`config.mk`:
```
export PLATFORM = asap7
export DESIGN_NAME = eeg_adc_frame_capture_flat
export DESIGN_NICKNAME = d
export VERILOG_FILES = /design/src/rtl/eeg_adc_frame_capture_if.sv /design/src/rtl/eeg_adc_frame_capture.sv /design/src/flat_wrapper.sv
export SDC_FILE = /design/constraint.sdc
export NUM_CORES = 1
export LEC_CHECK = 0
export BUFFER_PORTS_ARGS = -buffer_cell BUFx2_ASAP7_75t_R
export CORE_AREA = 1.5 1.5 24.8 25
export CORNER = BC
export CTS_CLUSTER_DIAMETER = 40
export CTS_CLUSTER_SIZE = 40
export DETAILED_ROUTE_END_ITERATION = 12
export DIE_AREA = 0 0 26.3 26.5
export PLACE_DENSITY = 0.67
export SYNTH_ARGS = -nofsm -noshare
export SYNTH_HDL_FRONTEND = slang
export SYNTH_SLANG_ARGS = --single-unit
```
`constraint.sdc`:
```
# times in ps, capacitances in fF
create_clock -name clk -period 3180 [get_ports clk]
set_input_delay 636 -clock clk [delete_from_list [all_inputs] [get_ports clk]]
set_output_delay 636 -clock clk [all_outputs]
set_load 5 [all_outputs]
```
`src/rtl/eeg_adc_frame_capture_if.sv`:
```
// Bus bundle between the EEG ADC frame capture block and its environment.
// master: the side that owns the ADC pins and consumes the frame.
// slave:  the capture block itself.
interface eeg_adc_frame_capture_if #(
    parameter int N_CH = 8,
    parameter int BITS = 24
);
    logic                   enable;
    logic                   adc_drdy_n;
    logic                   adc_dout;
    logic                   adc_sclk;
    logic                   adc_cs_n;
    logic [N_CH*BITS-1:0]   raw_eeg_array;
    logic                   data_valid;
    logic                   busy;
    logic [7:0]             overrun_cnt;

    modport master (
        output enable, adc_drdy_n, adc_dout,
        input  adc_sclk, adc_cs_n, raw_eeg_array, data_valid, busy, overrun_cnt
    );

    modport slave (
        input  enable, adc_drdy_n, adc_dout,
        output adc_sclk, adc_cs_n, raw_eeg_array, data_valid, busy, overrun_cnt
    );
endinterface

```
`src/rtl/eeg_adc_frame_capture.sv`:
```
// Serial front-end for the 8-channel EEG ADC: on each data-ready falling edge
// it clocks out one SPI-style frame of N_CH x BITS bits, publishes the packed
// frame with a one-cycle valid strobe and counts data-ready events missed
// while a frame is in flight.
module eeg_adc_frame_capture #(
    parameter int CLK_DIV = 4,
    parameter int N_CH    = 8,
    parameter int BITS    = 24
) (
    input  logic                    clk,
    input  logic                    rst,
    eeg_adc_frame_capture_if.slave  bus
);
    localparam int         FRAME_BITS = N_CH * BITS;
    localparam logic [7:0] DIV_LAST   = 8'(CLK_DIV - 1);
    localparam logic [7:0] BIT_LAST   = 8'(FRAME_BITS - 1);

    typedef enum logic [1:0] {IDLE, SETUP, SHIFT, HOLD} state_t;

    state_t                 state_q, state_d;
    logic                   sync1_q, sync1_d;
    logic                   sync2_q, sync2_d;
    logic                   drdy_prev_q, drdy_prev_d;
    logic                   dout_q, dout_d;
    logic [7:0]             div_q, div_d;
    logic [7:0]             bit_cnt_q, bit_cnt_d;
    logic                   sclk_q, sclk_d;
    logic                   cs_n_q, cs_n_d;
    logic [FRAME_BITS-1:0]  shreg_q, shreg_d;
    logic [FRAME_BITS-1:0]  raw_q, raw_d;
    logic                   valid_q, valid_d;
    logic [7:0]             ovr_q, ovr_d;
    logic                   drdy_fall;

    // The shift register holds the stream in arrival order (first bit at the
    // top). Channel k arrived as the k-th word, so it sits in word N_CH-1-k;
    // reversing the word order puts channel k at [k*BITS +: BITS].
    function automatic logic [FRAME_BITS-1:0] unpack_stream(input logic [FRAME_BITS-1:0] s);
        logic [FRAME_BITS-1:0] r;
        r = '0;
        for (int k = 0; k < N_CH; k++) begin
            r[k*BITS +: BITS] = s[(N_CH-1-k)*BITS +: BITS];
        end
        return r;
    endfunction

    // State register, synchronizers and all datapath flops.
    // NOTE: sequential state uses non-blocking assignments so every flop
    // samples the pre-edge value of the others, independent of statement order.
    always_ff @(posedge clk or posedge rst) begin
        if (rst) begin
            state_q     <= IDLE;
            sync1_q     <= 1'b1;
            sync2_q     <= 1'b1;
            drdy_prev_q <= 1'b1;
            dout_q      <= 1'b0;
            div_q       <= '0;
            bit_cnt_q   <= '0;
            sclk_q      <= 1'b0;
            cs_n_q      <= 1'b1;
            shreg_q     <= '0;
            raw_q       <= '0;
            valid_q     <= 1'b0;
            ovr_q       <= '0;
        end else begin
            state_q     <= state_d;
            sync1_q     <= sync1_d;
            sync2_q     <= sync2_d;
            drdy_prev_q <= drdy_prev_d;
            dout_q      <= dout_d;
            div_q       <= div_d;
            bit_cnt_q   <= bit_cnt_d;
            sclk_q      <= sclk_d;
            cs_n_q      <= cs_n_d;
            shreg_q     <= shreg_d;
            raw_q       <= raw_d;
            valid_q     <= valid_d;
            ovr_q       <= ovr_d;
        end
    end

    // Next-state logic: input conditioning, frame sequencing and overrun count.
    // NOTE: every signal gets a default first so no path leaves one unassigned
    // (which would infer a latch).
    always_comb begin
        sync1_d     = bus.adc_drdy_n;
        sync2_d     = sync1_q;
        drdy_prev_d = sync2_q;
        dout_d      = bus.adc_dout;
        drdy_fall   = drdy_prev_q & ~sync2_q;

        state_d   = state_q;
        div_d     = div_q;
        bit_cnt_d = bit_cnt_q;
        sclk_d    = sclk_q;
        cs_n_d    = cs_n_q;
        shreg_d   = shreg_q;
        raw_d     = raw_q;
        valid_d   = 1'b0;
        ovr_d     = ovr_q;

        // A data-ready edge while a frame is running is lost; count it,
        // saturating so the counter never wraps back to a small value.
        if (drdy_fall && (state_q != IDLE) && (ovr_q != 8'hFF)) begin
            ovr_d = ovr_q + 8'd1;
        end

        case (state_q)
            IDLE: begin
                if (drdy_fall && bus.enable) begin
                    state_d = SETUP;
                    cs_n_d  = 1'b0;
                    sclk_d  = 1'b0;
                    div_d   = '0;
                end
            end
            SETUP: begin
                if (div_q == DIV_LAST) begin
                    state_d   = SHIFT;
                    div_d     = '0;
                    bit_cnt_d = '0;
                end else begin
                    div_d = div_q + 8'd1;
                end
            end
            SHIFT: begin
                if (div_q != DIV_LAST) begin
                    div_d = div_q + 8'd1;
                end else begin
                    div_d = '0;
                    if (!sclk_q) begin
                        // End of low phase: rising sclk edge captures the bit.
                        sclk_d  = 1'b1;
                        shreg_d = {shreg_q[FRAME_BITS-2:0], dout_q};
                    end else begin
                        sclk_d = 1'b0;
                        if (bit_cnt_q == BIT_LAST) begin
                            state_d = HOLD;
                        end else begin
                            bit_cnt_d = bit_cnt_q + 8'd1;
                        end
                    end
                end
            end
            HOLD: begin
                if (div_q == DIV_LAST) begin
                    state_d = IDLE;
                    cs_n_d  = 1'b1;
                    div_d   = '0;
                    raw_d   = unpack_stream(shreg_q);
                    valid_d = 1'b1;
                end else begin
                    div_d = div_q + 8'd1;
                end
            end
            default: begin
                state_d = IDLE;
                cs_n_d  = 1'b1;
                sclk_d  = 1'b0;
            end
        endcase
    end

    assign bus.adc_sclk      = sclk_q;
    assign bus.adc_cs_n      = cs_n_q;
    assign bus.raw_eeg_array = raw_q;
    assign bus.data_valid    = valid_q;
    assign bus.busy          = (state_q != IDLE);
    assign bus.overrun_cnt   = ovr_q;
endmodule

```
`src/flat_wrapper.sv`:
```
// flat-port wrapper written by rule: the top's interface ports become plain ports
module eeg_adc_frame_capture_flat 
#(
    parameter int CLK_DIV = 4,
    parameter int N_CH    = 8,
    parameter int BITS    = 24
)
  (clk, rst, bus_enable, bus_adc_drdy_n, bus_adc_dout, bus_adc_sclk, bus_adc_cs_n, bus_raw_eeg_array, bus_data_valid, bus_busy, bus_overrun_cnt);
  eeg_adc_frame_capture_if #(.N_CH(N_CH), .BITS(BITS)) bus_i ();
  input  logic clk;
  input  logic rst;
  input wire logic [$bits(bus_i.enable)-1:0] bus_enable;
  input wire logic [$bits(bus_i.adc_drdy_n)-1:0] bus_adc_drdy_n;
  input wire logic [$bits(bus_i.adc_dout)-1:0] bus_adc_dout;
  output wire logic [$bits(bus_i.adc_sclk)-1:0] bus_adc_sclk;
  output wire logic [$bits(bus_i.adc_cs_n)-1:0] bus_adc_cs_n;
  output wire logic [$bits(bus_i.raw_eeg_array)-1:0] bus_raw_eeg_array;
  output wire logic [$bits(bus_i.data_valid)-1:0] bus_data_valid;
  output wire logic [$bits(bus_i.busy)-1:0] bus_busy;
  output wire logic [$bits(bus_i.overrun_cnt)-1:0] bus_overrun_cnt;
  assign bus_i.enable = bus_enable;
  assign bus_i.adc_drdy_n = bus_adc_drdy_n;
  assign bus_i.adc_dout = bus_adc_dout;
  assign bus_adc_sclk = bus_i.adc_sclk;
  assign bus_adc_cs_n = bus_i.adc_cs_n;
  assign bus_raw_eeg_array = bus_i.raw_eeg_array;
  assign bus_data_valid = bus_i.data_valid;
  assign bus_busy = bus_i.busy;
  assign bus_overrun_cnt = bus_i.overrun_cnt;
  eeg_adc_frame_capture #(.CLK_DIV(CLK_DIV), .N_CH(N_CH), .BITS(BITS)) u_core (.clk(clk), .rst(rst), .bus(bus_i));
endmodule
```
; Word-level counts from Yosys, hierarchy flattened
; Cells that the tools add are included.
[classes]
addsub = 3
mul = 0
div_mod_pow = 0
magnitude_cmp = 0
n_eq_ne = 14
shift = 0
mux = 24
bitwise = 4
n_reduce_logical = 15
[op_table]
columns = op, n
row1 = $mux 8, 7
row2 = $add 8x1->8 const B, 3
row3 = $pmux 8 s3, 1
row4 = $pmux 8 s2, 1
row5 = $mux 2, 6
row6 = $ne 2x1->1 const B, 5
row7 = $reduce_and 3->1, 3
row8 = $eq 8x2->1 const B, 1
row9 = $eq 8x8->1 const B, 1
row10 = $ne 8x2->1 const B, 1
row11 = $ne 8x8->1 const B, 1
row12 = $pmux 2 s4, 1
row13 = $reduce_bool 2->1, 4
row14 = $mux 1, 6
row15 = $reduce_and 6->1, 1
row16 = $reduce_and 5->1, 1
row17 = $eq 2x2->1 const B, 2
row18 = $ne 2x2->1 const B, 2
row19 = $pmux 1 s2, 2
row20 = $logic_and 1x1->1, 3
row21 = $not 1->1, 3
row22 = $eq 2x1->1 const B, 1
row23 = $logic_not 2->1, 1
row24 = $reduce_and 2->1, 1
row25 = 2 further kinds, 2
[totals]
regBits = 417
latchBits = 0
ramBits = 0
mem_bits_ro = 0
in_bits = 5
mem_count = 0

; Depth between registers and ports, before layout
; Gate-level depths: netlist of the first run.
[logic_depth]
word_depth = 5
ltp_mapped = 7

; Least setup slack after synthesis of the first run
; OpenSTA, ideal clock, no wires.
[synth_timing]
path_kind = register to output
start = register u_core.state_q[0]
end = output bus_busy
t_arrival_ps = 102.6
slack_ps = 2441.4
path_stages_with_launch = 4
path_buffers = 1
cell_sequence = DFFASRHQNx1 > BUFx2 > AND2x2 > INVx1
[synth_via]
elab_chain_len = 1
[synth_lines]
columns = element, line
row1 = "start, declared", eeg_adc_frame_capture.sv:20  ; state_t state_q, state_d;
row2 = "start signal, assigned", eeg_adc_frame_capture.sv:66  ; state_q <= state_d;
row3 = $reduce_bool 2->1, eeg_adc_frame_capture.sv:168  ; assign bus.busy = (state_q != IDLE);
row4 = "end, declared", flat_wrapper.sv:19  ; output wire logic [$bits(bus_i.busy)-1:0] bus_busy;
; No other way between the ends.

==> impl_metrics.yaml, run 1 <==
cells_and_area:
  syn_to_final_growth_pct: 12.7
  multiInputGateArea_um2: 70.0
  nFillCells: 2583
  final_nets: 1813
  seqCellArea_um2: 158
  fin_util: 0.524
  antenna_cells: 0
  final_cells: 1980
  drive_gt1_frac: 0.153
sta:
  finalSetupViolations: 0
  rsz0062_at_grt: "no"
  period_share: 0.282
  hold_violations: 0
  setup_ws_ps: 2282
  max_freq_ghz: 1.11
  worstMarginPinSlew_ps: 318
  setup_tns_ps: 0
  min_period_ps: 898
  fin_skew_ps: 9.08
  worst_slew_margin_rel: 0.00497
  slew_violations: 0
clock_network:
  clkTransAtPathRegs_ps: 21
  cts_resized: 0
  clock-sinks: 417
  htreeDepth: 1
  clk_latency_ps: 68
  post-cts-setup-buffers: 0
  cts-root-buf: "BUFx8"
  cts_tree: "done"
  clockBufferDepth: 3
  hold_buffers: 0
  cts_buffers: 14
drt:
  drt_iter0_drc: 542
  ant_nets: 0
  viasPerCell: 7.49
  postRouteWirelength_um: 4690
  drcViolationCount: 0
  via_count: 14800
  first_pass_iters: 4
  wl_per_cell_um: 2.37
logic_synthesis:
  synth_most_common_cell: "DFFASRHQNx1"
  synth_area_leaders: "DFFASRHQNx1 63%, AOI22x1 22%, INVx1 4.0%, BUFx12f 2.0%, BUFx4f 1.9%"
  synth_cell_types: 39
  synth_ff_type: "DFFASRHQNx1"
  synth_comb_area_leader: "compound AO/OA/AOI/OAI gates"
  syn_inst: 1253
  synthAdderAreaFrac: 0
  synth_area_per_cell_um2: 0.201
  ys_seq_area_frac: 0.629
  async_flop_share: 1.00
  synth-simple-area-share: 0.0300
  synthTopCellsByCount: "417 x DFFASRHQNx1, 385 x AOI22x1, 228 x INVx1, 40 x BUFx4f, 19 x BUFx12f"
  synth_top_area_frac: 0.629
  synth_top_cell_by_area: "DFFASRHQNx1"
  synth-xor-area-share: 0.00319
  synth_compound_area_frac: 0.245
  ys_ff_latch: 417
  syn_area_um2: 251
  yosys_warnings: 1
critical_path:
  cp-end-kind: "asynchronous set/reset pin"
  start_kind: "primary input"
  crit_type: "in -> async"
  required_ps: 3265
  worstPathMaxFanout: 128
  cp.arrival_ps: 983
status:
  status: "finished clean"
floorplanning:
  initial_core_util: 0.465
  dieHeight_um: 26.5
  row_count: 86
  design.core.area_um2: 540
  dieArea_um2: 697
  io_pins: 209
  die_x_um: 26.3
power_and_ir_drop:
  leakage_nw: 108
  p_per_area_nw_per_um2: 805
  peakVddDrop_mv: 0.524
global_routing:
  first_global_vias: 13300
  grt-ovfl-total: 0
  grt_pass1_wl_um: 7460
  gr-usage-all-layers: 0.0790
  grt_max_degree: 129
run:
  cap_violations: 0
place:
  place_ws_ps: 2280
  hpwl_um: 2960
  io_buffers: 208
  place_congestion: 0.544
  numPlacedInstances: 1963
min_path:
  min_path_type: "reg -> reg"
[worst max-delay path, cell delays in order]
cell and delay, ps:
BUFx2 13, INVx3 28, BUFx6f 58, BUFx6f 52
[cell usage in the layout, fill, tap and decap left out, drive strengths merged]
| master | netlist | routed |
|---|---|---|
| OR2 | 5 | 5 |
| OA211 | 3 | 3 |
| AO31 | 2 | 2 |
| AND2 | 7 | 7 |
| OR3 | 12 | 12 |
| OA33 | 1 | 1 |
| AND4 | 3 | 3 |
| OR4 | 7 | 7 |
| AO221 | 6 | 6 |
| INV | 229 | 229 |
| OAI22 | 1 | 1 |
| TIEHI | 1 | 417 |
| BUF | 97 | 235 |
| AOI21 | 1 | 1 |
| AO211 | 1 | 1 |
| AO22 | 1 | 1 |
| AO21 | 8 | 8 |
| NAND3 | 1 | 1 |
| OR5 | 5 | 5 |
| DFFASRHQN | 417 | 417 |
| XNOR2 | 5 | 5 |
| OA31 | 1 | 1 |
| AO32 | 2 | 2 |
| AOI22 | 385 | 385 |
| CKINVDC | 0 | 1 |
| AND5 | 4 | 4 |
| NOR2 | 11 | 11 |
| OA21 | 8 | 8 |
| NAND2 | 12 | 12 |
| NOR3 | 1 | 1 |
| OAI21 | 8 | 8 |
| AND3 | 8 | 8 |
[report_power, final]
part	internal, mW	leakage, nW	switching, mW
registers	0.110	41.7	0.00141
clock network	0.0399	4.64	0.0609
logic	0.00373	62.0	0.0127
total	0.153	108	0.0749
[metal layers]
layer / up-vias / global-route usage / share of wire / routed length, µm
M1: 5032 / - / - / -
M5: 0 / 0.0116 / 0.018 / 86
M3: 866 / 0.152 / 0.48 / 2280
M7: - / 0 / 0 / 0
M2: 8826 / 0.204 / 0.40 / 1880
M4: 108 / 0.0216 / 0.097 / 453
M6: 0 / 0 / 0 / 0
[area by class of cell]
cell class / count / area share
inverters: 229 / 0.0356
clock inverters: 1 / 0.00154
repair buffers: 220 / 0.0603
clock buffers: 15 / 0.0154
well taps: 172 / 0.0177
tie cells: 417 / 0.0644
multi-input cells: 509 / 0.247
flip-flops and latches: 417 / 0.558
[flip-flops by register name, summed over array words and instances, names as in the netlist]
| signal | cells |
|---|---|
| u_core.dout_q | 1 |
| u_core.shreg_q | 192 |
| u_core.bus.adc_sclk | 1 |
| u_core.bus.adc_cs_n | 1 |
| u_core.drdy_prev_d | 1 |
| u_core.bus.overrun_cnt | 8 |
| u_core.state_q | 2 |
| u_core.bus.raw_eeg_array | 192 |
| u_core.bus.data_valid | 1 |
| u_core.div_q | 8 |
| u_core.bit_cnt_q | 8 |
| u_core.drdy_prev_q | 1 |
| u_core.sync1_q | 1 |
[metrics by stage]
step	area (µm²)	hold WS [ps]	power, mW
6_report	283	31.0	0.228
5_1_grt	283	32.6	0.235
4_1_cts	283	31.2	0.230
3_5_place_dp	278	31.4	0.131
3_3_place_gp	278	31.5	0.131
2_1_floorplan	270	30.8	0.128
[cell families (layout without fill, tap and decap cells)]
kind of cell,count (synthesis),count (layout)
compound gates,428,428
simple gates,76,76
xor+xnor,5,5
buf+inv,326,465
other cells,1,417
flops,417,417
[path summary, 6_finish.rpt]
| path | end | cells past startpoint | slack, ps | from |
|---|---|---|---|---|
| min reg2reg | u_core.drdy_prev_d | 1 | 31 | u_core.sync1_q |
| max in group clk | bus_busy | 3 | 2338 | u_core.state_q[1] |
| max reg2reg | u_core.shreg_q[125] | 5 | 2761 | u_core.state_q[1] |
| min in group asynchronous | u_core.shreg_q[13] | 2 | 584 | rst |
| max | u_core.bus.raw_eeg_array[91] | 4 | 2282 | rst |
| min | u_core.drdy_prev_d | 1 | 31 | u_core.sync1_q |
Note: power is estimated with default switching activity, not from simulation.
==> run 2, diff against run 1 <==
==> constraint.sdc (replaced) <==
# times in ps, capacitances in fF
create_clock -name clk -period 865 [get_ports clk]
set_input_delay 173 -clock clk [delete_from_list [all_inputs] [get_ports clk]]
set_output_delay 173 -clock clk [all_outputs]
set_load 5 [all_outputs]
==> impl_metrics.yaml, run 2 (synthesis gave the netlist of run 1 again) <==
status:
  status: "finished with violations"
  violations: "max-slew violations"
floorplanning:
  dieArea_um2: 697
  dieHeight_um: 26.5
  row_count: 86
  initial_core_util: 0.465
  io_pins: 209
  design.core.area_um2: 540
  die_x_um: 26.3
drt:
  drt_iter0_drc: 467
  wl_per_cell_um: 2.38
  viasPerCell: 7.58
  ant_nets: 0
  drcViolationCount: 0
  via_count: 15000
  postRouteWirelength_um: 4720
  first_pass_iters: 5
clock_network:
  cts_resized: 0
  post-cts-setup-buffers: 0
  clock-sinks: 417
  cts_buffers: 14
  hold_buffers: 0
  clkTransAtPathRegs_ps: 41
  clk_latency_ps: 70
  htreeDepth: 1
  cts-root-buf: "BUFx8"
  clockBufferDepth: 3
  cts_tree: "done"
critical_path:
  timing.rr.end: "u_core.bus.raw_eeg_array[36]"
  cp-startpoint: "u_core.div_q[4]"
  reg2regPathDepth: 6
  crit_cells: 6
  crit_end: "u_core.bus.raw_eeg_array[36]"
  cp-end-kind: "register"
  cp_slowest_cell: "DFFASRHQNx1"
  path_common_cell: "BUFx6f"
  crit_family: "buffers and inverters"
  max_stage_delay_ps: 73
  critical_path_buf_inv_count: 2
  required_ps: 914
  cp.arrival_ps: 518
  reg2reg_from: "u_core.div_q[4]"
  start_kind: "register"
  path_cells: "AND5x1 > AND3x4 > NAND3x2 > BUFx6f > BUFx6f > AOI22x1"
  worstPathMaxFanout: 100
  rrSetupSlack_ps: 396
  crit_type: "reg -> reg"
cells_and_area:
  antenna_cells: 0
  final_cell_mix: "417 x DFFASRHQNx1, 417 x TIEHIx1, 385 x AOI22x1, 227 x INVx1, 208 x BUFx2"
  drive_gt1_frac: 0.155
  final_cells: 1984
  syn_to_final_growth_pct: 13.0
  final_nets: 1817
global_routing:
  grt-ovfl-total: 0
  gr-usage-all-layers: 0.0791
  grt_max_degree: 175
  first_global_vias: 13300
  grt_pass1_wl_um: 7450
sta:
  hold_violations: 0
  fin_skew_ps: 11.8
  period_share: 0.542
  min_period_ps: 469
  slew_violations: 77
  timing.hold.ws_ps: 28.3
  finalSetupViolations: 0
  rsz0062_at_grt: "no"
  max_freq_ghz: 2.13
  worst_slew_margin_rel: -0.120
  setup_tns_ps: 0
  worstMarginPinSlew_ps: 358
min_path:
  min_path_type: "reg -> reg"
place:
  place_congestion: 0.538
  numPlacedInstances: 1965
  hpwl_um: 2970
  io_buffers: 208
power_and_ir_drop:
  peakVddDrop_mv: 2.02
  leakage_nw: 109
  p_per_area_nw_per_um2: 2950
run:
  cap_violations: 0
-- run 2: area by class of cell --
type                            count  area, µm²
Clock buffer                       15       4.37
Clock inverter                      1      0.437
Fill cell                        2600        256
Inverter                          229       10.1
Multi-Input combinational cell    509       70.0
Sequential cell                   417        158
Tap cell                          172       5.02
Tie cell                          417       18.2
Timing Repair Buffer              224       17.7
-- run 2: how the worst min path moves through the flow --
stage                       startpoint                            end  slack [ps]  cells after the start
global placement        u_core.sync1_q             u_core.drdy_prev_d          31                      1
CTS                     u_core.sync1_q             u_core.drdy_prev_d          32                      1
detailed placement      u_core.sync1_q             u_core.drdy_prev_d          32                      1
finish              u_core.shreg_q[13]  u_core.bus.raw_eeg_array[181]          28                      1
global route            u_core.sync1_q             u_core.drdy_prev_d          32                      1
floorplan               u_core.sync1_q             u_core.drdy_prev_d          31                      1
-- run 2: power breakdown --
group	switching [mW]	leakage, nW	internal [mW]
clock network	0.224	4.64	0.147
registers	0.00508	41.7	0.403
logic	0.0466	62.7	0.0145
-- run 2: worst reg2reg max path, stage by stage, from the launching register on --
cell         delay (ps)
DFFASRHQNx1          73
AND5x1               40
AND3x4               27
NAND3x2               9
BUFx6f               21
BUFx6f              165
AOI22x1             119
-- run 2: per-stage QoR --
stage	util	instance area (µm²)	setup slack, ps	total power [mW]
final	0.526	284	396	0.839
after global placement	0.515	278	490	0.480
after global routing	0.526	284	402	0.866
after detailed placement	0.515	278	492	0.481
after CTS	0.524	283	479	0.845
after floorplan	-	270	148	0.470
-- run 2: per-layer routing --
layer	routed length (µm)	up-vias	part of all wire	global-route usage
M7	0	-	0	0
M1	-	5040	-	-
M4	444	113	0.094	0.0212
M6	0	0	0	0
M2	1900	8969	0.40	0.207
M3	2270	908	0.48	0.150
M5	108	0	0.023	0.0124
==> run 3, diff against run 2 <==
--- a/config.mk
+++ b/config.mk
@@ -5,14 +5,15 @@
 export SDC_FILE = /design/constraint.sdc
 export NUM_CORES = 1
 export LEC_CHECK = 0
+export ABC_AREA = 1
 export BUFFER_PORTS_ARGS = -buffer_cell BUFx2_ASAP7_75t_R
-export CORE_AREA = 1.5 1.5 24.8 25
+export CORE_AREA = 1.5 1.5 25.6 25.8
 export CORNER = BC
 export CTS_CLUSTER_DIAMETER = 40
 export CTS_CLUSTER_SIZE = 40
 export DETAILED_ROUTE_END_ITERATION = 12
-export DIE_AREA = 0 0 26.3 26.5
-export PLACE_DENSITY = 0.67
+export DIE_AREA = 0 0 27.1 27.3
+export PLACE_DENSITY = 0.69
 export SYNTH_ARGS = -nofsm -noshare
 export SYNTH_HDL_FRONTEND = slang
 export SYNTH_SLANG_ARGS = --single-unit
==> constraint.sdc (replaced) <==
# times in ps, capacitances in fF
create_clock -name clk -period 400 [get_ports clk]
set_input_delay 80 -clock clk [delete_from_list [all_inputs] [get_ports clk]]
set_output_delay 80 -clock clk [all_outputs]
set_load 5 [all_outputs]
==> impl_metrics.yaml, run 3 <==
logic_synthesis:
  ys_seq_area_frac: 0.588
  synth_area_leaders: "DFFASRHQNx1 59%, AO21x1 12%, OAI21x1 8.9%, NOR2x1 7.1%, INVx1 3.8%"
  synth_area_per_cell_um2: 0.160
  synthTopCellsByCount: "417 x DFFASRHQNx1, 378 x AO21x1, 234 x INVx1, 217 x NOR2x1, 205 x OAI21x1"
  synth_top_area_frac: 0.588
  syn_inst: 1677
  synth_top_cell_by_area: "DFFASRHQNx1"
  synth_most_common_cell: "DFFASRHQNx1"
  yosys_warnings: 1
  async_flop_share: 1.00
  ys_ff_latch: 417
  synth_ff_type: "DFFASRHQNx1"
  synth_cell_types: 29
  syn_area_um2: 269
cells_and_area:
  drive_gt1_frac: 0.136
  nFillCells: 2978
  antenna_cells: 0
  multiInputGateArea_um2: 89.0
  fin_util: 0.527
  fin_area_um2: 305
  syn_to_final_growth_pct: 13.5
  final_nets: 2251
  final_cells: 2424
  seqCellArea_um2: 158
  final_cell_mix: "417 x DFFASRHQNx1, 417 x TIEHIx1, 378 x AO21x1, 233 x INVx1, 217 x NOR2x1"
sta:
  finalSetupViolations: 0
  rsz0062_at_grt: "no"
  fin_skew_ps: 14.7
  worst_slew_margin_rel: 0.108
  worstMarginPinSlew_ps: 286
  period_share: 0.816
  hold_violations: 0
  setup_tns_ps: 0
  max_freq_ghz: 3.06
  min_period_ps: 326
  slew_violations: 0
floorplanning:
  design.core.area_um2: 579
  dieHeight_um: 27.3
  dieArea_um2: 740
  die_x_um: 27.1
  io_pins: 209
  row_count: 89
  initial_core_util: 0.464
drt:
  drt_iter0_drc: 512
  drcViolationCount: 0
  ant_nets: 0
  postRouteWirelength_um: 4980
  first_pass_iters: 6
  wl_per_cell_um: 2.05
  viasPerCell: 6.84
  via_count: 16600
status:
  status: "finished clean"
power_and_ir_drop:
  pwr-share-comb: 0.078
  leakage_nw: 132
  p_per_area_nw_per_um2: 6000
  p_int_mw: 1.22
  p_switching_mw: 0.606
  peakVddDrop_mv: 3.96
  power_frac_seq: 0.482
  clock_power_share: 0.440
  p_sw_frac: 0.331
clock_network:
  clkTransAtPathRegs_ps: 44
  cts-root-buf: "BUFx8"
  htreeDepth: 1
  clk_latency_ps: 74
  cts_tree: "done"
  cts_buffers: 14
  clockBufferDepth: 3
  cts_resized: 0
  clock-sinks: 417
  hold_buffers: 0
  post-cts-setup-buffers: 0
min_path:
  worstHoldEndpoint: "u_core.sync1_q"
  min_path_type: "in -> reg"
  min_path_cells: 1
  worstHoldStart: "bus_adc_drdy_n"
place:
  numPlacedInstances: 2408
  io_buffers: 208
  postPlaceCellArea_um2: 300
  place_congestion: 0.553
  hpwl_um: 3410
critical_path:
  max_stage_delay_ps: 61
  cp-end-kind: "register"
  required_ps: 460
  crit_family: "simple AND/OR/NAND/NOR gates"
  reg2regPathDepth: 9
  timing.rr.end: "u_core.bus.raw_eeg_array[133]"
  start_kind: "register"
  rrSetupSlack_ps: 74
  cp_slowest_cell: "NAND2x2"
  reg2reg_from: "u_core.div_q[0]"
  cp.arrival_ps: 386
  worstPathMaxFanout: 49
  crit_type: "reg -> reg"
  critical_path_buf_inv_count: 3
  path_cells: "NOR2x2 > INVx2 > NOR2x2 > NAND2x2 > INVx3 > NAND2x2 > BUFx6f > NOR2x1 > AO21x1"
global_routing:
  gr-usage-all-layers: 0.0806
  grt-ovfl-total: 0
  grt_max_degree: 121
  first_global_vias: 15400
  grt_pass1_wl_um: 8050
run:
  cap_violations: 0
==> run 3: worst max-delay path by stage <==
stage                                     to  depth (start not counted)       startpoint
2_1_floorplan            u_core.bus.adc_cs_n                          1              rst
3_3_place_gp   u_core.bus.raw_eeg_array[135]                          9  u_core.div_q[0]
3_5_place_dp   u_core.bus.raw_eeg_array[134]                          9  u_core.div_q[0]
4_1_cts        u_core.bus.raw_eeg_array[134]                          8  u_core.div_q[2]
5_1_grt        u_core.bus.raw_eeg_array[133]                          9  u_core.div_q[0]
6_report       u_core.bus.raw_eeg_array[133]                          9  u_core.div_q[0]
==> run 3: final cells by class <==
class,instances,share of cell area
flip-flops and latches,417,0.518
clock inverters,1,0.00143
well taps,178,0.0170
clock buffers,15,0.0143
multi-input cells,914,0.292
inverters,237,0.0345
repair buffers,245,0.0630
tie cells,417,0.0598
==> run 3: per-layer routing <==
| metal | global-route usage | up-vias | part of all wire | routed length [µm] |
|---|---|---|---|---|
| M6 | 0 | 0 | 0 | 0 |
| M3 | 0.167 | 840 | 0.51 | 2530 |
| M1 | - | 6048 | - | - |
| M2 | 0.198 | 9544 | 0.39 | 1930 |
| M4 | 0.0165 | 145 | 0.081 | 402 |
| M5 | 0.0121 | 0 | 0.023 | 114 |
| M7 | 0 | - | 0 | 0 |
==> run 3: worst register-to-register path: stages, from the launching register on <==
cell	delay, ps
DFFASRHQNx1	59
NOR2x2	19
INVx2	13
NOR2x2	10
NAND2x2	15
INVx3	24
NAND2x2	63
BUFx6f	44
NOR2x1	46
AO21x1	18
==> run 3: kinds of logic (layout without fill, tap and decap cells) <==
group | after synthesis | after routing | synth area share
xor gates and xnor gates | 11 | 11 | 0.00656
DFF | 417 | 417 | 0.588
and+or+nand+nor | 288 | 288 | 0.0984
other | 1 | 417 | 0.000163
AOI/OAI and AO/OA | 615 | 615 | 0.226
buffers and inverters | 345 | 498 | 0.0813
==> run 3: through the flow <==
step	hold slack [ps]	power, mW	setup WS [ps]
floorplan	30.8	1.03	42.1
global placement	31.5	1.05	109
detailed placement	32.1	1.05	106
CTS	6.90	1.84	102
global route	1.20	1.88	66.6
finish	1.13	1.83	73.7
==> run 3: power by group through the flow <==
stage	Clock (mW)	Combinational (mW)	Sequential, mW
final	0.805	0.142	0.881
after global routing	0.851	0.152	0.881
after CTS	0.817	0.142	0.883
after detailed placement	0	0.142	0.910
after global placement	0	0.141	0.910
after floorplan	0	0.117	0.910
